This design was run with modified .lib files in place of the original ASAP7 PDK's. Gate delays, capacitances and power were changed (see the excerpt below), so these are not the results of the original ASAP7. The PDK's .lef, .gds and wire RC files are unchanged.

## config.mk

```make
export PLATFORM = asap7
export DESIGN_NAME = digital_clock_core
export DESIGN_NICKNAME = d
export VERILOG_FILES = /design/src/rtl/clock_pkg.sv /design/src/rtl/seg_decode.sv /design/src/rtl/digital_clock_core.sv
export SDC_FILE = /design/constraint.sdc
export NUM_CORES = 1
export LEC_CHECK = 0
export BUFFER_PORTS_ARGS = -buffer_cell BUFx2_ASAP7_75t_R
export CAP_MARGIN = 20
export CORE_UTILIZATION = 40
export CORNER = TC
export DETAILED_ROUTE_END_ITERATION = 7
export PLACE_DENSITY_LB_ADDON = 0.1
export REMOVE_ABC_BUFFERS = 1
export SYNTH_ARGS = -nofsm -noshare
export SYNTH_HDL_FRONTEND = slang
export SYNTH_SLANG_ARGS = --single-unit
export TC_NLDM_LIB_FILES = /design/modified/asap7sc7p5t_AO_RVT_TT_nldm_211120.lib /design/modified/asap7sc7p5t_INVBUF_RVT_TT_nldm_220122.lib /design/modified/asap7sc7p5t_OA_RVT_TT_nldm_211120.lib /design/modified/asap7sc7p5t_SIMPLE_RVT_TT_nldm_211120.lib /design/modified/asap7sc7p5t_SEQ_RVT_TT_nldm_220123.lib
```

## constraint.sdc

```tcl
# times in ps, capacitances in fF
create_clock -name clk -period 704 [get_ports clk]
set_input_delay 70.4 -clock clk [delete_from_list [all_inputs] [get_ports clk]]
set_output_delay 70.4 -clock clk [all_outputs]
set_load 10 [all_outputs]
```

## src/rtl/clock_pkg.sv

```systemverilog
// Shared constants and helpers for the digital clock core: digit limits,
// digit-select patterns, segment constants and 12-hour conversion.
package clock_pkg;

  localparam int NUM_DIGITS = 6;

  typedef logic [3:0] bcd_t;
  typedef bcd_t digits_t [NUM_DIGITS];

  // Digit positions in display order, followed by the two non-digit slots.
  typedef enum logic [2:0] {
    SLOT_H_TEN = 3'd0,
    SLOT_H_ONE = 3'd1,
    SLOT_M_TEN = 3'd2,
    SLOT_M_ONE = 3'd3,
    SLOT_S_TEN = 3'd4,
    SLOT_S_ONE = 3'd5,
    SLOT_PM    = 3'd6,
    SLOT_BLANK = 3'd7
  } slot_e;

  // Largest legal value per position, H_ten first.
  localparam bcd_t DIGIT_MAX [NUM_DIGITS] = '{4'd2, 4'd9, 4'd5, 4'd9, 4'd5, 4'd9};
  localparam bcd_t H_ONE_MAX_AT_20 = 4'd3;

  localparam logic [7:0] SEG_BLANK   = 8'h00;
  localparam logic [7:0] SEG_DP      = 8'h80;
  localparam logic [7:0] SEG_COM_OFF = 8'hFF;

  // Active-low digit selects per slot; slot 0 drives the leftmost digit (bit 7).
  localparam logic [7:0] COM_PATTERNS [8] = '{
    8'h7F, 8'hBF, 8'hDF, 8'hEF, 8'hF7, 8'hFB, 8'hFD, 8'hFE
  };

  // True when code is a legal entry for position pos, given the hours-tens
  // digit already entered.
  function automatic logic digit_ok(input logic [2:0] pos, input bcd_t code,
                                    input bcd_t h_ten);
    bcd_t limit;
    limit = DIGIT_MAX[pos];
    if (pos == SLOT_H_ONE && h_ten == 4'd2) limit = H_ONE_MAX_AT_20;
    return code <= limit;
  endfunction

  // 24-hour BCD hours to 12-hour BCD hours {ten, one}: 00 -> 12, 13..23 -> 01..11.
  function automatic logic [7:0] hours_12h(input bcd_t h_ten, input bcd_t h_one);
    logic [4:0] h;
    h = 5'(h_ten) * 5'd10 + 5'(h_one);
    if (h == 5'd0) begin
      h = 5'd12;
    end else if (h > 5'd12) begin
      h = h - 5'd12;
    end
    if (h >= 5'd10) return {4'd1, 4'(h - 5'd10)};
    return {4'd0, 4'(h)};
  endfunction

endpackage

```

## src/rtl/seg_decode.sv

```systemverilog
// BCD digit to seven-segment pattern, bit order {dp,g,f,e,d,c,b,a}, active-high.
// Codes above 9 decode to a dark digit.
module seg_decode
  import clock_pkg::*;
(
  input  logic [3:0] bcd,
  output logic [7:0] seg
);

  always_comb begin
    case (bcd)
      4'd0:    seg = 8'h3F;
      4'd1:    seg = 8'h06;
      4'd2:    seg = 8'h5B;
      4'd3:    seg = 8'h4F;
      4'd4:    seg = 8'h66;
      4'd5:    seg = 8'h6D;
      4'd6:    seg = 8'h7D;
      4'd7:    seg = 8'h07;
      4'd8:    seg = 8'h7F;
      4'd9:    seg = 8'h6F;
      default: seg = SEG_BLANK;
    endcase
  end

endmodule

```

## src/rtl/digital_clock_core.sv

```systemverilog
// Time-of-day clock with keypad time entry and a multiplexed 8-digit display.
// Time is kept as six BCD digits, 24-hour; 12-hour form exists only on the display.
module digital_clock_core
  import clock_pkg::*;
#(
  parameter int CLK_HZ   = 1000,
  parameter int SCAN_DIV = 1
) (
  input  logic        clk,
  input  logic        rst,
  input  logic        set_time,
  input  logic        mode_12h,
  input  logic        key_valid,
  input  logic [3:0]  key_code,
  output logic [23:0] time_bcd,
  output logic        pm,
  output logic        tick_1hz,
  output logic        entry_err,
  output logic [7:0]  seg_data,
  output logic [7:0]  seg_com
);

  localparam int PW = $clog2(CLK_HZ);
  localparam int BW = (CLK_HZ / 2 > 1) ? $clog2(CLK_HZ / 2) : 1;
  localparam int SW = (SCAN_DIV > 1) ? $clog2(SCAN_DIV) : 1;

  logic [PW-1:0] presc;
  digits_t       tm;
  digits_t       tm_inc;
  digits_t       buffer;
  digits_t       disp;
  logic [2:0]    idx;
  logic          set_prev;

  logic [BW-1:0] blink_cnt;
  logic          blink;
  logic [SW-1:0] scan_cnt;
  logic [2:0]    slot;

  logic          set_rise;
  logic          key_live;
  logic          key_digit;
  logic          key_good;
  logic [7:0]    h12;
  bcd_t          digit_sel;
  logic          blank_sel;
  logic [7:0]    seg_digit;
  logic [7:0]    seg_next;

  assign time_bcd = {tm[0], tm[1], tm[2], tm[3], tm[4], tm[5]};
  assign pm       = (tm[0] > 4'd1) || (tm[0] == 4'd1 && tm[1] >= 4'd2);

  // A key is only considered once set mode has been open for a full cycle;
  // the opening cycle itself is spent clearing the entry.
  assign set_rise  = set_time & ~set_prev;
  assign key_live  = set_time & set_prev & key_valid & (idx < 3'(NUM_DIGITS));
  assign key_digit = (key_code <= 4'd9);
  assign key_good  = digit_ok(idx, key_code, buffer[0]);

  // One-second increment with BCD carries; 23:59:59 wraps to 00:00:00.
  always_comb begin
    logic carry;
    // NOTE: every always_comb output gets a default first so no path leaves it unassigned (a latch).
    tm_inc = tm;
    carry  = 1'b1;
    for (int i = NUM_DIGITS - 1; i >= 2; i--) begin
      if (carry) begin
        if (tm[i] == DIGIT_MAX[i]) begin
          tm_inc[i] = '0;
        end else begin
          tm_inc[i] = tm[i] + 4'd1;
          carry     = 1'b0;
        end
      end
    end
    if (carry) begin
      if (tm[0] == 4'd2 && tm[1] == H_ONE_MAX_AT_20) begin
        tm_inc[0] = '0;
        tm_inc[1] = '0;
      end else if (tm[1] == DIGIT_MAX[1]) begin
        tm_inc[0] = tm[0] + 4'd1;
        tm_inc[1] = '0;
      end else begin
        tm_inc[1] = tm[1] + 4'd1;
      end
    end
  end

  // Timekeeping and keypad entry. set_time has priority over a prescaler wrap.
  always_ff @(posedge clk or posedge rst) begin
    if (rst) begin
      presc     <= '0;
      idx       <= '0;
      set_prev  <= 1'b0;
      tick_1hz  <= 1'b0;
      entry_err <= 1'b0;
      // NOTE: the entry buffer is a handful of flops that must read as zeros after reset, so it is reset like any other register.
      for (int i = 0; i < NUM_DIGITS; i++) begin
        tm[i]     <= '0;
        buffer[i] <= '0;
      end
    end else begin
      // NOTE: sequential state uses non-blocking assignment so every register samples pre-edge values.
      tick_1hz  <= 1'b0;
      entry_err <= 1'b0;
      set_prev  <= set_time;
      if (set_time) begin
        presc <= '0;
        if (set_rise) begin
          idx <= '0;
          for (int i = 0; i < NUM_DIGITS; i++) buffer[i] <= '0;
        end else if (key_live && key_digit) begin
          if (key_good) begin
            buffer[idx] <= key_code;
            idx         <= idx + 3'd1;
            if (idx == 3'(NUM_DIGITS - 1)) begin
              for (int i = 0; i < NUM_DIGITS - 1; i++) tm[i] <= buffer[i];
              tm[NUM_DIGITS-1] <= key_code;
            end
          end else begin
            entry_err <= 1'b1;
          end
        end
      end else if (presc == PW'(CLK_HZ - 1)) begin
        presc    <= '0;
        tm       <= tm_inc;
        tick_1hz <= 1'b1;
      end else begin
        presc <= presc + PW'(1);
      end
    end
  end

  assign h12 = hours_12h(tm[0], tm[1]);

  always_comb begin
    disp = tm;
    if (mode_12h) begin
      disp[0] = h12[7:4];
      disp[1] = h12[3:0];
    end
  end

  // During entry the buffer is shown up to idx; the digit at idx blinks and
  // everything to its right stays dark.
  always_comb begin
    digit_sel = '0;
    blank_sel = 1'b1;
    if (slot < SLOT_PM) begin
      if (set_time) begin
        digit_sel = buffer[slot];
        blank_sel = (slot > idx) || (slot == idx && !blink);
      end else begin
        digit_sel = disp[slot];
        blank_sel = 1'b0;
      end
    end
  end

  seg_decode u_seg_decode (
    .bcd (digit_sel),
    .seg (seg_digit)
  );

  always_comb begin
    seg_next = SEG_BLANK;
    if (slot == SLOT_PM) begin
      if (pm && mode_12h) seg_next = SEG_DP;
    end else if (!blank_sel) begin
      seg_next = seg_digit;
    end
  end

  // Scan sequencing, blink timebase and the registered display drive.
  always_ff @(posedge clk or posedge rst) begin
    if (rst) begin
      scan_cnt  <= '0;
      slot      <= SLOT_H_TEN;
      blink_cnt <= '0;
      blink     <= 1'b0;
      seg_data  <= SEG_BLANK;
      seg_com   <= SEG_COM_OFF;
    end else begin
      if (scan_cnt == SW'(SCAN_DIV - 1)) begin
        scan_cnt <= '0;
        slot     <= slot + 3'd1;
      end else begin
        scan_cnt <= scan_cnt + SW'(1);
      end
      if (blink_cnt == BW'(CLK_HZ / 2 - 1)) begin
        blink_cnt <= '0;
        blink     <= ~blink;
      end else begin
        blink_cnt <= blink_cnt + BW'(1);
      end
      seg_com  <= COM_PATTERNS[slot];
      seg_data <= seg_next;
    end
  end

endmodule
```

## asap7_excerpts/config.mk

```make
# From asap7/config.mk (excerpt)
# The design's config.mk overrides what is set with ?=.
export DONT_USE_CELLS          = *x1p*_ASAP7* *xp*_ASAP7*
export DONT_USE_CELLS          += SDF* ICG*
export IO_PLACER_H             ?= M4
export IO_PLACER_V             ?= M5
export PLACE_DENSITY ?= 0.60
export MIN_ROUTING_LAYER       ?= M2
export MIN_CLK_ROUTING_LAYER   ?= M4
export MAX_ROUTING_LAYER       ?= M7
```

## asap7_excerpts/tech.lef

```lef
# From asap7/lef/asap7_tech_1x_201209.lef (excerpt)
LAYER M2
  TYPE ROUTING ;
  DIRECTION HORIZONTAL ;
  WIDTH 0.018 ;
  PITCH 0.045 0.036 ;
END M2
LAYER M3
  TYPE ROUTING ;
  DIRECTION VERTICAL ;
  PITCH 0.036 ;
  WIDTH 0.018 ;
END M3
LAYER M4
  TYPE ROUTING ;
  DIRECTION HORIZONTAL ;
  PITCH 0.048 ;
  WIDTH 0.024 ;
END M4
LAYER M5
  TYPE ROUTING ;
  DIRECTION VERTICAL ;
  PITCH 0.048 ;
  WIDTH 0.024 ;
END M5
LAYER M6
  TYPE ROUTING ;
  DIRECTION HORIZONTAL ;
  PITCH 0.064 ;
  WIDTH 0.032 ;
END M6
LAYER M7
  TYPE ROUTING ;
  DIRECTION VERTICAL ;
  PITCH 0.064 ;
  WIDTH 0.032 ;
  TYPE ROUTING ;
  DIRECTION VERTICAL ;
END M7
# From asap7/lef/asap7sc7p5t_28_R_1x_220121a.lef (excerpt)
SITE asap7sc7p5t
  CLASS CORE ;
  SIZE 0.054 BY 0.270 ;
END asap7sc7p5t
```

## asap7_excerpts/setRC.tcl

```tcl
# From asap7/setRC.tcl (excerpt)
# kohm/um and fF/um, for estimates until the routed wires are extracted.
set_layer_rc -layer M2 -resistance 4.62311E-02 -capacitance 1.84542E-01
set_layer_rc -layer M3 -resistance 3.63251E-02 -capacitance 1.53955E-01
set_layer_rc -layer M4 -resistance 2.03083E-02 -capacitance 1.89434E-01
set_layer_rc -layer M5 -resistance 1.93005E-02 -capacitance 1.71593E-01
set_layer_rc -layer M6 -resistance 1.18619E-02 -capacitance 1.76146E-01
set_layer_rc -layer M7 -resistance 1.25311E-02 -capacitance 1.47030E-01
set_wire_rc -signal -resistance 3.23151E-02 -capacitance 1.73323E-01
set_wire_rc -clock -resistance 5.13971E-02 -capacitance 1.44549E-01
```

## asap7_excerpts/modified/cells.lib

```liberty
/* modified .lib (not the original values) */
/* An excerpt, not the whole library; the values are the modified ones that the flow read. Cells:
   for some kinds of gate, the type with the most total area after synthesis of the first run. It
   also covers part of the worst setup path after synthesis of the first run. Delay tables are given
   for some arcs of that path, cut to the rows and columns near its slews and loads. Where several
   tables fit an arc's edges, the slowest sets its delay; tables that set no delay on this path are
   left out. Further tables are examples, with their first few index points only. Units and nominal
   conditions, the same in each file, are given once. Other cells, attributes and tables are
   omitted. */
/* /design/modified/asap7sc7p5t_AO_RVT_TT_nldm_211120.lib (modified) */
library (asap7sc7p5t_AO_RVT_TT_nldm_211120) {
  delay_model : table_lookup;
  capacitive_load_unit (1,ff);
  leakage_power_unit : "1pW";
  time_unit : "1ps";
  voltage_unit : "1V";
  nom_voltage : 0.7;
  lu_table_template (delay_template_7x7_x1) {
    variable_1 : input_net_transition;
    variable_2 : total_output_net_capacitance;
  }
  cell (AO211x2_ASAP7_75t_R) {
    area : 0.23328;
    pin (Y) {
      direction : output;
      function : "(A1 * A2) + (B) + (C)";
      timing () {
        related_pin : "A1";
        timing_sense : positive_unate;
        timing_type : combinational;
        cell_rise (delay_template_7x7_x1) {
          index_1 ("5, 10, 20, 40");
          index_2 ("1.44, 2.88");
          values ( \
            "17.6379, 20.1757", \
            "18.533, 21.0856", \
            "20.5156, 23.0534", \
            "24.7177, 27.2338" \
          );
        }
      }
    }
    pin (A1) {
      direction : input;
      capacitance : 1.0494;
    }
    pin (A2) {
      direction : input;
      capacitance : 0.988772;
    }
    pin (B) {
      direction : input;
      capacitance : 0.951355;
    }
    pin (C) {
      direction : input;
      capacitance : 0.997448;
    }
  }
  cell (AO21x1_ASAP7_75t_R) {
    area : 0.08748;
    leakage_power () {
      value : 139.533;
    }
    pin (Y) {
      direction : output;
      function : "(A1 * A2) + (B)";
    }
    pin (A1) {
      direction : input;
      capacitance : 0.644989;
    }
    pin (A2) {
      direction : input;
      capacitance : 0.661223;
    }
    pin (B) {
      direction : input;
      capacitance : 0.662055;
    }
  }
}
/* /design/modified/asap7sc7p5t_INVBUF_RVT_TT_nldm_220122.lib (modified) */
library (asap7sc7p5t_INVBUF_RVT_TT_nldm_211120) {
  lu_table_template (delay_template_7x7_x1) {
    variable_1 : input_net_transition;
    variable_2 : total_output_net_capacitance;
  }
  cell (BUFx2_ASAP7_75t_R) {
    area : 0.0729;
    leakage_power () {
      value : 111.869;
    }
    pin (Y) {
      direction : output;
      function : "A";
      timing () {
        related_pin : "A";
        timing_sense : positive_unate;
        timing_type : combinational;
        cell_fall (delay_template_7x7_x1) {
          index_1 ("20, 40");
          index_2 ("2.88, 5.76, 11.52");
          values ( \
            "21.1871, 25.2922, 33.019", \
            "26.4031, 30.5775, 38.2545" \
          );
        }
      }
    }
    pin (A) {
      direction : input;
      capacitance : 0.544965;
    }
  }
  cell (INVx1_ASAP7_75t_R) {
    area : 0.04374;
    leakage_power () {
      value : 51.1588;
    }
    pin (Y) {
      direction : output;
      function : "!A";
      timing () {
        related_pin : "A";
        timing_sense : negative_unate;
        timing_type : combinational;
        cell_rise (delay_template_7x7_x1) {
          index_1 ("20, 40");
          index_2 ("1.44, 2.88, 5.76, 11.52, 23.04, 46.08");
          values ( \
            "16.3374, 22.6461, 34.7295, 58.8947, 107.541, 204.532", \
            "22.1475, 30.2126, 42.7592, 66.8889, 115.344, 212.706" \
          );
        }
      }
    }
    pin (A) {
      direction : input;
      capacitance : 0.737714;
    }
  }
}
/* /design/modified/asap7sc7p5t_OA_RVT_TT_nldm_211120.lib (modified) */
library (asap7sc7p5t_OA_RVT_TT_nldm_211120) {
  lu_table_template (delay_template_7x7_x1) {
    variable_1 : input_net_transition;
    variable_2 : total_output_net_capacitance;
  }
  power_lut_template (power_template_7x7_x1) {
    variable_1 : input_transition_time;
    variable_2 : total_output_net_capacitance;
  }
  cell (OA211x2_ASAP7_75t_R) {
    area : 0.11664;
    leakage_power () {
      value : 169.537;
    }
    pin (Y) {
      direction : output;
      function : "(A1 * B * C) + (A2 * B * C)";
      timing () {
        related_pin : "A1";
        timing_sense : positive_unate;
        timing_type : combinational;
        cell_rise (delay_template_7x7_x1) {
          index_1 ("5, 10, 20");
          index_2 ("1.44, 2.88, 5.76");
          values ( \
            "23.1838, 26.8734, 33.0335", \
            "24.4255, 28.1197, 34.2726", \
            "27.1531, 30.834, 36.9686" \
          );
        }
      }
      internal_power () {
        related_pin : "C";
        when : "(!A1 * A2 * B)";
        rise_power (power_template_7x7_x1) {
          index_1 ("5, 10");
          index_2 ("1.44, 2.88");
          values ( \
            "0.288273, 0.297742", \
            "0.285253, 0.294935" \
          );
        }
      }
    }
    pin (A1) {
      direction : input;
      capacitance : 0.492973;
    }
    pin (A2) {
      direction : input;
      capacitance : 0.522077;
    }
    pin (B) {
      direction : input;
      capacitance : 0.39775;
    }
    pin (C) {
      direction : input;
      capacitance : 0.408499;
    }
  }
}
/* /design/modified/asap7sc7p5t_SIMPLE_RVT_TT_nldm_211120.lib (modified) */
library (asap7sc7p5t_SIMPLE_RVT_TT_nldm_211120) {
  lu_table_template (delay_template_7x7_x1) {
    variable_1 : input_net_transition;
    variable_2 : total_output_net_capacitance;
  }
  power_lut_template (power_template_7x7_x1) {
    variable_1 : input_transition_time;
    variable_2 : total_output_net_capacitance;
  }
  cell (AND3x1_ASAP7_75t_R) {
    area : 0.08748;
    leakage_power () {
      value : 98.7448;
    }
    pin (Y) {
      direction : output;
      function : "(A * B * C)";
    }
    pin (A) {
      direction : input;
      capacitance : 0.501292;
    }
    pin (B) {
      direction : input;
      capacitance : 0.470063;
    }
    pin (C) {
      direction : input;
      capacitance : 0.469446;
    }
  }
  cell (AND4x1_ASAP7_75t_R) {
    area : 0.10206;
    pin (Y) {
      direction : output;
      function : "(A * B * C * D)";
      timing () {
        related_pin : "C";
        timing_sense : positive_unate;
        timing_type : combinational;
        cell_rise (delay_template_7x7_x1) {
          index_1 ("5, 10");
          index_2 ("0.72, 1.44");
          values ( \
            "28.8315, 32.9516", \
            "29.8475, 33.9551" \
          );
        }
      }
    }
    pin (A) {
      direction : input;
      capacitance : 0.505427;
    }
    pin (B) {
      direction : input;
      capacitance : 0.469643;
    }
    pin (C) {
      direction : input;
      capacitance : 0.466908;
    }
    pin (D) {
      direction : input;
      capacitance : 0.482612;
    }
  }
  cell (FAx1_ASAP7_75t_R) {
    area : 0.20412;
    leakage_power () {
      value : 137.923;
    }
    pin (CON) {
      direction : output;
      function : "(!A * !B) + (!A * !CI) + (!B * !CI)";
    }
    pin (SN) {
      direction : output;
      function : "(A * B * !CI) + (A * !B * CI) + (!A * B * CI) + (!A * !B * !CI)";
      timing () {
        related_pin : "CON";
        timing_sense : negative_unate;
        timing_type : combinational_fall;
        when : "(A * B * !CI)";
        cell_fall (delay_template_7x7_x1) {
          index_1 ("40, 80");
          index_2 ("0.72, 1.44");
          values ( \
            "13.3492, 16.9175", \
            "17.3895, 22.3003" \
          );
        }
      }
    }
    pin (A) {
      direction : input;
      capacitance : 1.73561;
    }
    pin (B) {
      direction : input;
      capacitance : 1.89687;
    }
    pin (CI) {
      direction : input;
      capacitance : 1.41974;
    }
  }
  cell (NAND2x1_ASAP7_75t_R) {
    area : 0.08748;
    leakage_power () {
      value : 98.5343;
    }
    pin (Y) {
      direction : output;
      function : "(!A) + (!B)";
      timing () {
        related_pin : "A";
        timing_sense : negative_unate;
        timing_type : combinational;
        cell_rise (delay_template_7x7_x1) {
          index_1 ("5, 10, 20");
          index_2 ("0.72, 1.44");
          values ( \
            "7.26397, 9.33891", \
            "8.46475, 10.6078", \
            "11.0255, 13.1281" \
          );
        }
      }
      internal_power () {
        related_pin : "B";
        rise_power (power_template_7x7_x1) {
          index_1 ("5, 10, 20");
          index_2 ("0.72, 1.44, 2.88");
          values ( \
            "0.172567, 0.179431, 0.184991", \
            "0.165778, 0.171156, 0.177377", \
            "0.159062, 0.163154, 0.169353" \
          );
        }
      }
    }
    pin (A) {
      direction : input;
      capacitance : 0.960478;
    }
    pin (B) {
      direction : input;
      capacitance : 0.960621;
    }
  }
  cell (NOR2x1_ASAP7_75t_R) {
    area : 0.08748;
    leakage_power () {
      value : 91.0897;
    }
    pin (Y) {
      direction : output;
      function : "(!A * !B)";
      timing () {
        related_pin : "A";
        timing_sense : negative_unate;
        timing_type : combinational;
        cell_rise (delay_template_7x7_x1) {
          index_1 ("5, 10, 20");
          index_2 ("0.72, 1.44, 2.88");
          values ( \
            "7.02708, 9.15136, 13.3362", \
            "8.16553, 10.3066, 14.5132", \
            "9.97305, 12.3555, 16.5847" \
          );
        }
      }
    }
    pin (A) {
      direction : input;
      capacitance : 0.881197;
    }
    pin (B) {
      direction : input;
      capacitance : 0.895118;
    }
  }
  cell (OR3x1_ASAP7_75t_R) {
    area : 0.08748;
    leakage_power () {
      value : 61.2476;
    }
    pin (Y) {
      direction : output;
      function : "(A) + (B) + (C)";
    }
    pin (A) {
      direction : input;
      capacitance : 0.709811;
    }
    pin (B) {
      direction : input;
      capacitance : 0.663674;
    }
    pin (C) {
      direction : input;
      capacitance : 0.664018;
    }
  }
  cell (OR5x1_ASAP7_75t_R) {
    area : 0.11664;
    pin (Y) {
      direction : output;
      function : "(A) + (B) + (C) + (D) + (E)";
      timing () {
        related_pin : "E";
        timing_sense : positive_unate;
        timing_type : combinational;
        cell_rise (delay_template_7x7_x1) {
          index_1 ("5, 10, 20");
          index_2 ("0.72, 1.44, 2.88");
          values ( \
            "21.5727, 25.431, 32.406", \
            "23.5425, 27.3878, 34.3534", \
            "27.556, 31.3538, 38.2586" \
          );
        }
      }
    }
    pin (A) {
      direction : input;
      capacitance : 0.619993;
    }
    pin (B) {
      direction : input;
      capacitance : 0.5636;
    }
    pin (C) {
      direction : input;
      capacitance : 0.561607;
    }
    pin (D) {
      direction : input;
      capacitance : 0.562363;
    }
    pin (E) {
      direction : input;
      capacitance : 0.607133;
    }
  }
  cell (TIEHIx1_ASAP7_75t_R) {
    area : 0.04374;
    leakage_power () {
      value : 0.5261;
    }
    pin (H) {
      direction : output;
      function : "1";
    }
  }
  cell (XOR2x2_ASAP7_75t_R) {
    area : 0.16038;
    leakage_power () {
      value : 263.225;
    }
    pin (Y) {
      direction : output;
      function : "(A * !B) + (!A * B)";
      timing () {
        related_pin : "A";
        timing_sense : positive_unate;
        timing_type : combinational;
        when : "!B";
        cell_rise (delay_template_7x7_x1) {
          index_1 ("5, 10");
          index_2 ("1.44, 2.88, 5.76");
          values ( \
            "18.5898, 21.7426, 27.1459", \
            "19.5633, 22.7139, 28.1172" \
          );
        }
      }
    }
    pin (A) {
      direction : input;
      capacitance : 0.994504;
    }
    pin (B) {
      direction : input;
      capacitance : 1.04979;
    }
  }
}
/* /design/modified/asap7sc7p5t_SEQ_RVT_TT_nldm_220123.lib (modified) */
library (asap7sc7p5t_SEQ_RVT_TT_nldm_220123) {
  lu_table_template (delay_template_7x7) {
    variable_1 : input_net_transition;
    variable_2 : total_output_net_capacitance;
  }
  power_lut_template (passive_power_template_7x1) {
    variable_1 : input_transition_time;
  }
  cell (DFFASRHQNx1_ASAP7_75t_R) {
    area : 0.37908;
    leakage_power () {
      value : 239.501;
    }
    pin (QN) {
      direction : output;
      function : "IQN";
      timing () {
        related_pin : "CLK";
        timing_sense : non_unate;
        timing_type : rising_edge;
        cell_fall (delay_template_7x7) {
          index_1 ("5, 10");
          index_2 ("0.72, 1.44, 2.88");
          values ( \
            "55.9784, 62.2023, 71.9212", \
            "57.8097, 64.048, 73.7716" \
          );
        }
      }
    }
    pin (CLK) {
      direction : input;
      capacitance : 0.449012;
      internal_power () {
        when : "(!D * !RESETN * !SETN * !QN)";
        rise_power (passive_power_template_7x1) {
          index_1 ("5, 10, 20");
          values ( \
            "0.299056, 0.295801, 0.290335" \
          );
        }
      }
    }
    pin (D) {
      direction : input;
      capacitance : 0.544829;
    }
    pin (RESETN) {
      direction : input;
      capacitance : 0.717596;
    }
    pin (SETN) {
      direction : input;
      capacitance : 1.04707;
    }
    ff (IQN,IQNN) {
      clear : "!SETN";
      clocked_on : "CLK";
      next_state : "!D";
      preset : "!RESETN";
    }
  }
}
```

Results with the modified .lib:
Word level (Yosys, flattened, before mapping) --
Memories as Yosys holds them, arrays and structs flattened. A register that Yosys moved wholly into a read port is not among the register bits. Cells that the tools add are included.
Word-level totals: register bits 86, ROM bits 208, input bits 9, output and inout bits 43, logic and storage cells 170, memories 3
Memory list:
- (no name shown) | words 16, width 7, rd ports 1, clocked after memory_dff 0, wr ports 0, RTL line seg_decode.sv:11 | case (bcd)
- (no name shown) | words 8, width 8, rd ports 1, clocked after memory_dff 1, wr ports 0, RTL line digital_clock_core.sv:196 | seg_com <= COM_PATTERNS[slot];
- (no name shown) | words 8, width 4, rd ports 1, clocked after memory_dff 0, wr ports 0, RTL line clock_pkg.sv:40 | limit = DIGIT_MAX[pos];
Cells by class: add/sub/neg operators 14, multiply operators 1, order comparisons 12, eq/ne operators 19, mux-type cells 65, bitwise gates (word level) 8, reduce and logical (&&, ||, !) cells 26
Operators with widths (count):
- $mux 24 | 9
- $mux 4 | 19
- $mux 8 | 8
- $add 4x1->4 const B | 6
- $bmux 4 s3 | 2
- $bwmux 24 | 1
- $reduce_and 6->1 | 4
- $mux 10 | 2
- $mux 1 | 17
- $reduce_bool 2->1 | 7
- $demux 4 s3 | 1
- $eq 4x2->1 const B | 3
- $eq 4x4->1 const B | 3
- $add 10x1->10 const B | 1
- $eq 10x10->1 const B | 1
- $mux 5 | 2
- $add 9x1->9 const B | 1
- $eq 9x9->1 const B | 1
- $mux 3 | 3
- $mux 9 | 1
- $eq 4x3->1 const B | 2
- $ge 4x4->1 const B | 2
- $not 3->4 | 2
- $logic_and 1x1->1 | 7
- other kinds (30) | 40

Longest topological paths before layout --
Gate-level depths: netlist of the first run. An unclocked memory read counts as a cell.
depth in word-level cells 17, depth in mapped cells 14, mapped depth without buffers 11

By module --
A second synthesis of the first run with hierarchy kept.
Second synthesis, totals: cells, all modules 659, area total of the unflattened synthesis 86.955 µm²
By module, submodules not included:
- digital_clock_core | times used 1, cells each 633, area each 84.593 µm²
- seg_decode | times used 1, cells each 26, area each 2.362 µm²

Worst setup path after synthesis of the first run --
No wires, ideal clock.
path kind reg2reg, start register tm (netlist bit time_bcd[21]), end register seg_data[5], library setup time 23.5 ps, data arrival time 450.7 ps, setup slack 229.9 ps, cell stages (with the launch flop) 13, period minus slack after synthesis 474.1 ps, cell sequence DFFASRHQNx1 BUFx2 INVx1 FAx1 FAx1 BUFx2 INVx1 AND5x1 OR5x1 AO211x2 BUFx2 OR2x2 AND4x1
On the way: longest elaborated chain between the ends 17, elaborated cells on any way between the ends 21
Ends and longest elaborated chain:
- from (decl) | RTL line digital_clock_core.sv:28 | digits_t tm;
- from (signal, indexed assignment) | RTL line digital_clock_core.sv:118 | tm[NUM_DIGITS-1] <= key_code;
- from (signal assigned) | RTL line digital_clock_core.sv:126 | tm <= tm_inc;
- $mul 4x3->4 | RTL line clock_pkg.sv:48 | h = 5'(h_ten) * 5'd10 + 5'(h_one);
- $add 5x4->5 | RTL line clock_pkg.sv:48
- $sub 5x4->5 or $gt 5x4->1 (tied branches) | RTL line clock_pkg.sv:52, clock_pkg.sv:51
- $mux 5 | RTL line clock_pkg.sv:51 | end else if (h > 5'd12) begin
- $mux 5 | RTL line clock_pkg.sv:49 | if (h == 5'd0) begin
- $sub 4x4->4 or $ge 5x4->1 (tied branches) | RTL line clock_pkg.sv:54 | if (h >= 5'd10) return {4'd1, 4'(h - 5'd10)};
- $mux 8 or $mux 1 (tied branches) | RTL line clock_pkg.sv:54
- $mux 8 | RTL line clock_pkg.sv:55 | return {4'd0, 4'(h)};
- $mux 8 * | RTL line digital_clock_core.sv:138 | if (mode_12h) begin
- $bmux 4 s3 * | RTL line digital_clock_core.sv:154 | digit_sel = disp[slot];
- $mux 4 (implied by the code) * (2 in series) | RTL line digital_clock_core.sv:154
- $mux 4 * | RTL line digital_clock_core.sv:150 | if (set_time) begin
- $mux 4 * | RTL line digital_clock_core.sv:149 | if (slot < SLOT_PM) begin
- $mem_v2 16x7 *
- $mux 8 * | RTL line digital_clock_core.sv:169 | end else if (!blank_sel) begin
- $mux 8 * | RTL line digital_clock_core.sv:167 | if (slot == SLOT_PM) begin
- net seg_next[5] | RTL line digital_clock_core.sv:48 | logic [7:0] seg_next;
- to (signal assigned) | RTL line digital_clock_core.sv:197 | seg_data <= seg_next;
- to (decl) | RTL line digital_clock_core.sv:19 | output logic [7:0] seg_data,
Mark *: on every way through the listed nets, which the timed path passes. The rest lies on a longest branch. The select of a mux whose other input is x is not followed. A chain may end at the register's enable or synchronous reset.

Final worst setup path of the first run --
Same ends and word-level chain as after synthesis.

Cells and area after synthesis of the first run, for the excerpt's cell types --
Instances and area:
- DFFASRHQNx1 | count 93, area 35.254 µm²
- OA211x2 | count 45, area 5.249 µm²
- NAND2x1 | count 59, area 5.161 µm²
- AO21x1 | count 51, area 4.461 µm²
- INVx1 | count 82, area 3.587 µm²
- AND3x1 | count 33, area 2.887 µm²
- OR3x1 | count 33, area 2.887 µm²
- BUFx2 | count 39, area 2.843 µm²
- NOR2x1 | count 25, area 2.187 µm²
- XOR2x2 | count 10, area 1.604 µm²
- AND4x1 | count 10, area 1.021 µm²
- FAx1 | count 2, area 0.408 µm²
- OR5x1 | count 3, area 0.350 µm²
- AO211x2 | count 1, area 0.233 µm²
- TIEHIx1 | count 1, area 0.044 µm²
- other types (27) | count 149, area 17.715 µm²
- all cells | count 636, area 85.891 µm²

Worst setup path after synthesis of the first run, arc by arc --
No wires, ideal clock.
Launch: path kind reg2reg, clock arrival at the launching flip-flop 0.0 ps
Arcs:
- DFFASRHQNx1 | timing arc CLK to QN, transitions rise to fall, slew at the input 0.0 ps, load 0.54 fF, cell delay 52.6 ps, output arrival 52.6 ps
- BUFx2 | timing arc A to Y, transitions fall to fall, slew at the input 21.0 ps, load 6.96 fF, cell delay 27.2 ps, output arrival 79.8 ps
- INVx1 | timing arc A to Y, transitions fall to rise, slew at the input 21.9 ps, load 13.66 fF, cell delay 68.7 ps, output arrival 148.5 ps
- FAx1 | timing arc B to CON, transitions rise to fall, slew at the input 129.6 ps, load 1.42 fF, cell delay 35.1 ps, output arrival 183.6 ps
- FAx1 | timing arc CI to CON, transitions fall to rise, slew at the input 39.8 ps, load 2.07 fF, cell delay 29.6 ps, output arrival 213.1 ps
- FAx1 | timing arc CON to SN, transitions rise to fall, slew at the input 43.9 ps, load 0.54 fF, cell delay 12.8 ps, output arrival 226.0 ps
- BUFx2 | timing arc A to Y, transitions fall to fall, slew at the input 21.7 ps, load 6.69 fF, cell delay 27.0 ps, output arrival 253.0 ps
- INVx1 | timing arc A to Y, transitions fall to rise, slew at the input 21.2 ps, load 3.10 fF, cell delay 24.0 ps, output arrival 277.0 ps
- AND5x1 | timing arc A to Y, transitions rise to rise, slew at the input 33.3 ps, load 0.59 fF, cell delay 40.5 ps, output arrival 317.5 ps
- OR5x1 | timing arc E to Y, transitions rise to rise, slew at the input 15.8 ps, load 1.03 fF, cell delay 27.5 ps, output arrival 345.0 ps
- AO211x2 | timing arc A1 to Y, transitions rise to rise, slew at the input 15.9 ps, load 1.76 fF, cell delay 20.3 ps, output arrival 365.3 ps
- BUFx2 | timing arc A to Y, transitions rise to rise, slew at the input 9.5 ps, load 9.64 fF, cell delay 28.4 ps, output arrival 393.7 ps
- OR2x2 | timing arc B to Y, transitions rise to rise, slew at the input 36.0 ps, load 0.47 fF, cell delay 28.4 ps, output arrival 422.0 ps
- AND4x1 | timing arc C to Y, transitions rise to rise, slew at the input 8.8 ps, load 0.54 fF, cell delay 28.6 ps, output arrival 450.7 ps
End of the path: data arrival time 450.7 ps, required time 680.5 ps, setup slack 229.9 ps

Results with the modified .lib:
==> results.py, run 1 <==
metrics = {
    "run_status": {
        "status": "finished, final reports clean",
    },
    "global_routing": {
        "grt_usage": 0.0827,
        "overflow": 0,
        "grt_pass1_wl_mm": 2.96,
        "grt_max_degree": 68,
        "grt_pass1_vias": 5658,
    },
    "synthesis": {
        "ys_types": 42,
        "synth_comb_area_leader": "compound AO/OA/AOI/OAI gates",
        "synth_most_common_cell": "DFFASRHQNx1",
        "yosys.area_share.adder": 0.00781,
        "synth_area_leaders": "DFFASRHQNx1 (41%), OA211x2 (6.1%), NAND2x1 (6.0%), AO21x1 (5.2%), INVx1 (4.2%)",
        "seq_area_frac_synth": 0.410,
        "synth_xor_area_frac": 0.0317,
        "synth_compound_area_frac": 0.250,
        "synth-async-reset-ratio": 1.00,
        "synth_top_area_cell": "DFFASRHQNx1",
        "synth-main-ff-cell": "DFFASRHQNx1",
        "netlist_instances": 636,
        "ys_warn_count": 1,
        "syn_avg_cell_area_sq_um": 0.135,
        "synthTopCellsByCount": "DFFASRHQNx1 (93), INVx1 (82), NAND2x1 (59)",
        "synth_top_area_frac": 0.410,
        "ys_seq_elements": 93,
        "syn_area_sq_um": 85.9,
        "synthSimpleGateAreaFrac": 0.220,
    },
    "setup_path": {
        "timing.reg2reg.setup_slack_ps": 130,
        "worstPathMaxFanout": 12,
        "worstReg2RegEnd": "seg_data[5]",
        "critPathRequiredTime_ps": 739,
        "max_stage_delay_ps": 122,
        "rr_worst_depth": 11,
        "path_cells": "INVx1 > FAx1 > FAx1 > INVx1 > OR3x1 > AOI22x1 > OR5x1 > AO211x2 > OR2x2 > AO21x1 > AND4x1",
        "path_delay_family": "adder cells",
        "crit_buf_inv": 2,
        "worst-path-stages": 11,
        "crit_path_start_kind": "register",
        "reg2reg_from": "time_bcd[21]",
        "crit_path_top_delay_cell": "FAx1",
        "critPathKind": "reg -> reg",
        "cp-end-kind": "register",
        "crit_arrival_ps": 609,
    },
    "final_layout": {
        "fillers": 1084,
        "diodes": 0,
        "fin_nets": 765,
        "multiInputGateArea_sq_um": 43.7,
        "drive_above_1_share": 0.270,
        "area_growth_syn_to_layout_pct": 11.2,
        "ff_latch_area_sq_um": 35.3,
    },
    "timing": {
        "setup_tns_ps": 0,
        "max_freq_mhz": 1740,
        "hold_viol": 0,
        "period_share": 0.816,
        "worstMarginPinSlew_ps": 201,
        "layout_min_cycle_time_ps": 574,
        "finalSetupViolCount": 0,
        "slew_viol_final": 0,
        "worst_clock_skew_ps": 4.97,
        "rsz0062_at_grt": "no",
        "max_slew_margin": 0.373,
    },
    "detailed_routing": {
        "wl_per_cell_um": 2.19,
        "firstDrtPassIters": 4,
        "antenna_left": 0,
        "avgViaCountPerCell": 7.28,
        "vias": 6298,
        "drc": 0,
        "drtIter0Drc": 227,
        "totalWireLength_mm": 1.89,
    },
    "placed_design": {
        "hpwl_mm": 1.39,
        "io_buffers": 51,
        "routabilityCongestion": 0.687,
    },
    "clock_tree": {
        "clk_latency_ps": 53,
        "cts_hold_buffers": 0,
        "cts_tree": "done",
        "cts_resized": 0,
        "postCtsSetupBuffers": 0,
        "cts_max_level": 3,
        "cts_buffers": 9,
        "root_buffer": "BUFx4",
        "clock_path_buffers": 2,
        "clk_pin_slew_ps": 25,
        "clock_sinks": 93,
    },
    "floorplan": {
        "die_h_um": 16.7,
        "coreArea_sq_um": 209,
        "ioPinCount": 52,
        "die-area_sq_um": 277,
        "rows": 53,
        "fp.dieW_um": 16.7,
        "initial_core_util": 0.412,
    },
    "hold_path": {
        "holdCritPathClass": "in -> async",
    },
    "run": {
        "maxCapViolCount": 0,
    },
    "power": {
        "leakage_uw": 0.0692,
        "ir_drop_mv": 1.08,
        "power_uw": 294,
        "p_per_area_nw_per_um2": 3080,
    },
}
[worst max path at each step]
stage / start / end / slack (ps)
finish: time_bcd[21] / seg_data[5] / 130
global route: time_bcd[21] / seg_data[5] / 117
CTS: time_bcd[21] / seg_data[5] / 139
detailed placement: time_bcd[21] / seg_data[5] / 141
global placement: time_bcd[21] / seg_data[5] / 155
floorplan: time_bcd[21] / seg_data[5] / 130
[registers in the layout (all words and copies together) (netlist names)]
register / flops
buffer: 24
slot: 3
seg_com: 8
time_bcd: 24
blink: 1
tick_1hz: 1
blink_cnt: 9
presc: 10
entry_err: 1
idx: 3
set_prev: 1
seg_data: 8
[placed cells by master (no fill, tap or decap), types with 2 or more instances in the layout]
cell type and n:
NAND2x1 59, FAx1 2, OR5x1 3, INVx5 2, AND4x1 10, INVx3 5
AO221x1 5, AND5x1 4, OAI21x1 17, OR4x1 7, DFFASRHQNx1 93, XNOR2x2 7
AOI21x1 10, OA22x2 4, AO21x1 51, TIEHIx1 93, AND2x2 13, BUFx4 9
XOR2x2 10, AO22x1 5, AOI211x1 3, BUFx3 5, BUFx2 51, NOR2x1 25
INVx2 3, NAND3x1 2, OAI22x1 3, INVx1 81, MAJx2 2, OR3x1 33
AO32x1 10, OA211x2 45, AOI22x1 4, OR2x2 14, OA21x2 28, AND3x1 33
[routing by layer]
| layer | vias up | GRT usage | wire, um |
|---|---|---|---|
| M5 | 3 | 0.0209 | 40 |
| M1 | 2344 | - | - |
| M7 | - | 0.00143 | 3 |
| M4 | 44 | 0.0167 | 141 |
| M2 | 3560 | 0.198 | 754 |
| M6 | 2 | 0.000677 | 2 |
| M3 | 345 | 0.167 | 949 |
[logic make-up (layout without fill, tap and decap cells)]
| logic type | after synthesis | after routing |
|---|---|---|
| AO/OA/AOI/OAI | 190 | 190 |
| XOR/XNOR | 17 | 17 |
| adder cells (fa/ha/maj) | 4 | 4 |
| buffers and inverters | 125 | 156 |
| flip-flops | 93 | 93 |
| other | 1 | 93 |
| AND/OR/NAND/NOR | 206 | 206 |
[worst reg2reg max path: stages, from the launching register on]
cell         delay (ps)
DFFASRHQNx1         100
INVx1                50
FAx1                 32
FAx1                122
INVx1                55
OR3x1                51
AOI22x1              10
OR5x1                26
AO211x2              35
OR2x2                34
AO21x1               12
AND4x1               30
[through the flow]
step | hold slack (ps) | instances | util | instance area [sq um] | setup slack (ps)
2_1_floorplan | 59.3 | 687 | - | 86.8 | 130
3_3_place_gp | 62.9 | 849 | 0.451 | 94.1 | 155
3_5_place_dp | 63.8 | 849 | 0.451 | 94.1 | 141
4_1_cts | 27.1 | 865 | 0.458 | 95.5 | 139
5_1_grt | 25.2 | 865 | 0.458 | 95.5 | 117
6_report | 26.7 | 865 | 0.458 | 95.5 | 130
[power breakdown]
part / switching, uW / leakage, uW / internal [uW]
combinational: 41.8 / 0.0552 / 27.6
clock: 57.3 / 0.00147 / 41.3
sequential: 4.98 / 0.0125 / 121
total: 104 / 0.0692 / 190
[final cells by class]
cell class / count / area share
Clock buffer: 9 / 0.00962
Clock inverter: 7 / 0.00565
Inverter: 84 / 0.0392
Multi-Input combinational cell: 417 / 0.458
Sequential cell: 93 / 0.369
Tap cell: 106 / 0.0324
Tie cell: 93 / 0.0426
Timing Repair Buffer: 56 / 0.0435
No activity file was read; power rests on OpenSTA's default activity.
==> run 2: changes to the inputs <==
==> constraint.sdc (replaced) <==
# times in ps, capacitances in fF
create_clock -name clk -period 490 [get_ports clk]
set_input_delay 49 -clock clk [delete_from_list [all_inputs] [get_ports clk]]
set_output_delay 49 -clock clk [all_outputs]
set_load 10 [all_outputs]
Results with the modified .lib:
==> run 2 against run 1 <==
Compared with the run above: via count grew 0.76%; sequential share of layout area shrank 0.37 points; maximum frequency grew 28%; count of clock-buffer cells in the layout grew 2; hold slack lost 18 ps; sequential power grew 44%; utilization grew 0.47 points; final area grew 1.0%; first-iteration DRC count shrank 19%; critical path type unchanged; critical endpoint unchanged; highest routed layer is now M5.
==> results.py, run 2 (same netlist as run 1, synthesis figures left out) <==
metrics = {
    "final_layout": {
        "multiInputGateArea_sq_um": 43.7,
        "diodes": 0,
        "fin_area_sq_um": 96.5,
        "final_cell_mix": "DFFASRHQNx1 (93), TIEHIx1 (93), INVx1 (81), NAND2x1 (59)",
        "area_growth_syn_to_layout_pct": 12.3,
        "ff_latch_area_sq_um": 35.3,
        "drive_above_1_share": 0.279,
        "fillers": 1124,
        "fin_nets": 774,
    },
    "detailed_routing": {
        "antenna_left": 0,
        "drc": 0,
        "totalWireLength_mm": 1.90,
        "wl_per_cell_um": 2.18,
        "avgViaCountPerCell": 7.26,
        "vias": 6346,
        "firstDrtPassIters": 4,
        "drtIter0Drc": 183,
    },
    "floorplan": {
        "die-area_sq_um": 277,
        "fp.dieW_um": 16.7,
        "initial_core_util": 0.412,
        "die_h_um": 16.7,
        "rows": 53,
        "coreArea_sq_um": 209,
        "ioPinCount": 52,
    },
    "timing": {
        "setup_tns_ps": 0,
        "rsz0062_at_grt": "no",
        "layout_min_cycle_time_ps": 447,
        "timing.hold.ws_ps": 8.63,
        "period_share": 0.913,
        "worstMarginPinSlew_ps": 182,
        "hold_viol": 0,
        "slew_viol_final": 0,
        "max_freq_mhz": 2240,
        "finalSetupViolCount": 0,
        "worst_clock_skew_ps": 3.66,
        "max_slew_margin": 0.432,
    },
    "placed_design": {
        "io_buffers": 51,
        "routabilityCongestion": 0.641,
        "placed_area_sq_um": 94.8,
        "hpwl_mm": 1.40,
    },
    "setup_path": {
        "reg2reg_from": "time_bcd[18]",
        "crit_path_start_kind": "register",
        "rr_worst_depth": 11,
        "critPathRequiredTime_ps": 524,
        "crit_arrival_ps": 481,
        "worstPathMaxFanout": 12,
        "critPathKind": "reg -> reg",
        "cp-end-kind": "register",
        "critPathLaunch": "time_bcd[18]",
    },
    "clock_tree": {
        "clk_pin_slew_ps": 23,
        "cts_hold_buffers": 0,
        "cts_max_level": 3,
        "cts_resized": 0,
        "postCtsSetupBuffers": 0,
        "clock_path_buffers": 2,
        "cts_tree": "done",
        "root_buffer": "BUFx4",
        "cts_buffers": 9,
        "clk_latency_ps": 52,
        "clock_sinks": 93,
    },
    "power": {
        "leakage_uw": 0.0707,
        "pwr-share-comb": 0.231,
        "power.internal_uw": 293,
        "pwr-share-seq": 0.410,
        "p_per_area_nw_per_um2": 4570,
        "switching_share": 0.336,
        "p_sw_uw": 148,
        "power_uw": 441,
        "power.share.clock": 0.358,
        "ir_drop_mv": 1.59,
    },
    "global_routing": {
        "grt_pass1_vias": 5621,
        "grt_pass1_wl_mm": 3.01,
        "overflow": 0,
        "grt_usage": 0.0834,
        "grt_max_degree": 64,
    },
    "run_status": {
        "status": "finished, final reports clean",
    },
    "hold_path": {
        "holdCritPathClass": "in -> async",
    },
    "run": {
        "maxCapViolCount": 0,
    },
}
==> run 2: cell count changes in the layout (fill, tap and decap cells not counted), sizes merged <==
cell  previous run  this run
BUF             65        76
INV             91        89
==> run 2: cell type report <==
cell class / instances / share of cell area
Multi-Input combinational cell: 417 / 0.453
Clock inverter: 5 / 0.00393
Sequential cell: 93 / 0.365
Tap cell: 106 / 0.0320
Inverter: 84 / 0.0388
Tie cell: 93 / 0.0422
Timing Repair Buffer: 65 / 0.0512
Clock buffer: 11 / 0.0131
==> run 2: worst max-delay path, stage by stage (launching register included) <==
cell,delay [ps]
DFFASRHQNx1,81
INVx1,47
FAx1,25
FAx1,43
BUFx3,25
INVx1,26
AND5x1,44
OR5x1,30
AO211x2,34
OR2x2,32
AO21x1,11
AND4x1,29
==> run 2: power groups by stage <==
| stage | Clock [uW] | Combinational (uW) | Sequential (uW) |
|---|---|---|---|
| final | 158 | 102 | 181 |
| after global routing | 167 | 106 | 181 |
| after CTS | 160 | 102 | 181 |
| after detailed placement | 0 | 102 | 186 |
| after global placement | 0 | 101 | 186 |
| after floorplan | 0 | 79.2 | 186 |
==> run 2: routing by layer <==
| metal | GRT usage | share of wire | wire [um] | vias up |
|---|---|---|---|---|
| M6 | 0 | 0 | 0 | 0 |
| M2 | 0.200 | 0.41 | 773 | 3597 |
| M3 | 0.168 | 0.50 | 952 | 337 |
| M5 | 0.0231 | 0.026 | 50 | 0 |
| M4 | 0.0163 | 0.066 | 125 | 50 |
| M1 | - | - | - | 2362 |
| M7 | 0 | 0 | 0 | - |
==> run 2: worst paths after layout <==
| check | to | slack, ps |
|---|---|---|
| setup reg to reg | seg_data[5] | 43 |
| setup / recovery | seg_data[5] | 43 |
| max in group asynchronous | idx[0] | 359 |
| hold / removal | slot[2] | 9 |
| hold reg to reg | idx[2] | 62 |
| min in group clk | time_bcd[0] | 21 |
==> run 2: through the flow <==
stage | setup WS (ps) | cells | utilization
floorplan | -84.0 | 687 | -
global placement | 62.3 | 858 | 0.455
detailed placement | 50.5 | 858 | 0.455
CTS | 48.2 | 874 | 0.462
global route | 35.7 | 874 | 0.462
finish | 42.8 | 874 | 0.462
==> run 3: changes to the inputs <==
--- a/config.mk
+++ b/config.mk
@@ -5,8 +5,10 @@
 export SDC_FILE = /design/constraint.sdc
 export NUM_CORES = 1
 export LEC_CHECK = 0
+export ABC_AREA = 1
 export BUFFER_PORTS_ARGS = -buffer_cell BUFx2_ASAP7_75t_R
 export CAP_MARGIN = 20
+export CORE_MARGIN = 1
 export CORE_UTILIZATION = 40
 export CORNER = TC
 export DETAILED_ROUTE_END_ITERATION = 7
Results with the modified .lib:
==> run 3 against run 2 <==
Compared with the run above: combinational power fell by 50%; clock power grew 3%; maximum frequency shrank 1.6%; count of clock-buffer cells in the layout increased by 2; cell count is 0.46% higher; sequential cell count is the same; synthesized area decreased by 2.6%; global-route usage fell by 0.34 points; critical endpoint is now seg_data[0].
==> results.py, run 3 <==
metrics = {
    "detailed_routing": {
        "totalWireLength_mm": 1.74,
        "antenna_left": 0,
        "drc": 0,
        "avgViaCountPerCell": 6.70,
        "drtIter0Drc": 140,
        "firstDrtPassIters": 3,
        "wl_per_cell_um": 1.98,
        "vias": 5886,
    },
    "synthesis": {
        "synth_area_leaders": "DFFASRHQNx1 (42%), NOR2x1 (7.9%), AO21x1 (6.3%), INVx1 (6.2%), AO22x1 (4.9%)",
        "synth_top_area_frac": 0.421,
        "synthTopCellsByCount": "INVx1 (119), DFFASRHQNx1 (93), NOR2x1 (76)",
        "ys_warn_count": 1,
        "synth_most_common_cell": "INVx1",
        "seq_area_frac_synth": 0.421,
        "synth-main-ff-cell": "DFFASRHQNx1",
        "syn_avg_cell_area_sq_um": 0.135,
        "syn_area_sq_um": 83.6,
        "synth_top_area_cell": "DFFASRHQNx1",
        "netlist_instances": 620,
        "ys_seq_elements": 93,
        "synth-async-reset-ratio": 1.00,
        "ys_types": 39,
    },
    "final_layout": {
        "fillers": 1128,
        "diodes": 0,
        "area_growth_syn_to_layout_pct": 14.2,
        "final_cell_mix": "INVx1 (118), DFFASRHQNx1 (93), TIEHIx1 (93), NOR2x1 (76), AO21x1 (60)",
        "drive_above_1_share": 0.201,
        "final_common_cell": "INVx1",
        "fin_area_sq_um": 95.6,
        "finish.utilization": 0.463,
        "final_cells": 878,
        "fin_nets": 778,
    },
    "clock_tree": {
        "postCtsSetupBuffers": 0,
        "root_buffer": "BUFx4",
        "cts_hold_buffers": 0,
        "clk_pin_slew_ps": 23,
        "cts_tree": "done",
        "clock_sinks": 93,
        "cts_max_level": 3,
        "cts_resized": 0,
        "clock_path_buffers": 2,
        "clk_latency_ps": 52,
        "cts_buffers": 9,
    },
    "timing": {
        "max_freq_mhz": 2200,
        "hold_viol": 0,
        "finalSetupViolCount": 0,
        "setup_tns_ps": 0,
        "slew_viol_final": 0,
        "worst_clock_skew_ps": 4.00,
        "period_share": 0.927,
        "max_slew_margin": 0.507,
        "rsz0062_at_grt": "no",
        "layout_min_cycle_time_ps": 454,
        "worstMarginPinSlew_ps": 158,
    },
    "floorplan": {
        "die-area_sq_um": 271,
        "rows": 53,
        "fp.dieW_um": 16.5,
        "die_h_um": 16.5,
        "ioPinCount": 52,
        "initial_core_util": 0.405,
        "coreArea_sq_um": 206,
    },
    "setup_path": {
        "worstReg2RegEnd": "seg_data[0]",
        "timing.reg2reg.setup_slack_ps": 36,
        "reg2reg_from": "time_bcd[18]",
        "critPathKind": "reg -> reg",
        "rr_worst_depth": 17,
        "crit_arrival_ps": 488,
        "critPathRequiredTime_ps": 524,
        "crit_path_start_kind": "register",
        "critPathLaunch": "time_bcd[18]",
        "worstPathMaxFanout": 6,
        "cp-end-kind": "register",
    },
    "run_status": {
        "status": "finished, final reports clean",
    },
    "placed_design": {
        "io_buffers": 51,
        "hpwl_mm": 1.33,
        "routabilityCongestion": 0.593,
        "placed_area_sq_um": 93.8,
        "place_inst": 862,
    },
    "global_routing": {
        "gr-max-usage-layer": "M2",
        "grt_max_degree": 55,
        "grt_usage": 0.0800,
        "grt_pass1_vias": 5425,
        "use_m4": 0.0153,
        "grt_util_m3": 0.172,
        "grt_pass1_wl_mm": 2.72,
        "grt_use_m2": 0.181,
        "overflow": 0,
    },
    "hold_path": {
        "holdCritPathClass": "in -> async",
    },
    "power": {
        "ir_drop_mv": 1.86,
        "leakage_uw": 0.0724,
        "p_per_area_nw_per_um2": 4060,
    },
    "run": {
        "maxCapViolCount": 0,
    },
}
==> run 3: logic make-up after synthesis <==
logic type / Yosys count / synth area share
compound gates: 179 / 0.241
xor+xnor: 21 / 0.0404
other cells: 1 / 0.000523
fa+ha+maj: 2 / 0.00488
simple gates: 184 / 0.208
buf+inv: 140 / 0.0840
flops: 93 / 0.421
==> run 3: worst max-delay path by stage <==
stage	end	slack, ps
after detailed placement	seg_data[0]	41
after global placement	seg_data[0]	49
after CTS	seg_data[0]	36
after global routing	seg_data[0]	22
final	seg_data[0]	36
after floorplan	seg_data[0]	-10
==> run 3: layer usage <==
layer	part of all wire	wire length [um]
M3	0.53	914
M5	0.024	41
M6	0	0
M7	0	0
M2	0.39	680
M4	0.057	99
==> run 3: final cells by class <==
class,count,area [sq um],area share
repair buffers,60,4.56,0.0478
inverters,124,5.54,0.0580
flip-flops and latches,93,35.3,0.369
clock buffers,13,1.52,0.0159
clock inverters,3,0.204,0.00214
tie cells,93,4.07,0.0426
multi-input cells,386,41.3,0.432
well taps,106,3.09,0.0323
==> run 3: stage by stage <==
| step | hold WS [ps] | setup slack (ps) | power, uW |
|---|---|---|---|
| floorplan | 37.9 | -10.3 | 218 |
| global placement | 55.6 | 49.2 | 230 |
| detailed placement | 56.5 | 40.9 | 230 |
| CTS | 11.5 | 35.9 | 391 |
| global route | 9.88 | 21.7 | 400 |
| finish | 9.76 | 35.5 | 388 |
==> run 3: worst max-delay path, cell delays in order, from the launching register on <==
cell	delay (ps)
DFFASRHQNx1	83
INVx1	45
FAx1	23
FAx1	76
NAND2x1	27
AO21x2	18
INVx2	9
AOI21x1	9
AOI21x1	12
NAND2x2	13
AOI21x1	12
AO21x1	15
AO21x1	15
AOI22x1	24
NOR2x2	18
NOR2x1	16
NOR2x1	10
NOR2x1	8
==> run 3: where the power goes <==
part,internal [uW],total (uW),switching [uW],leakage [uW]
registers,172,174,1.41,0.0129
clock network,88.1,163,74.9,0.00173
logic,15.7,50.8,35.0,0.0578
total,276,388,111,0.0724
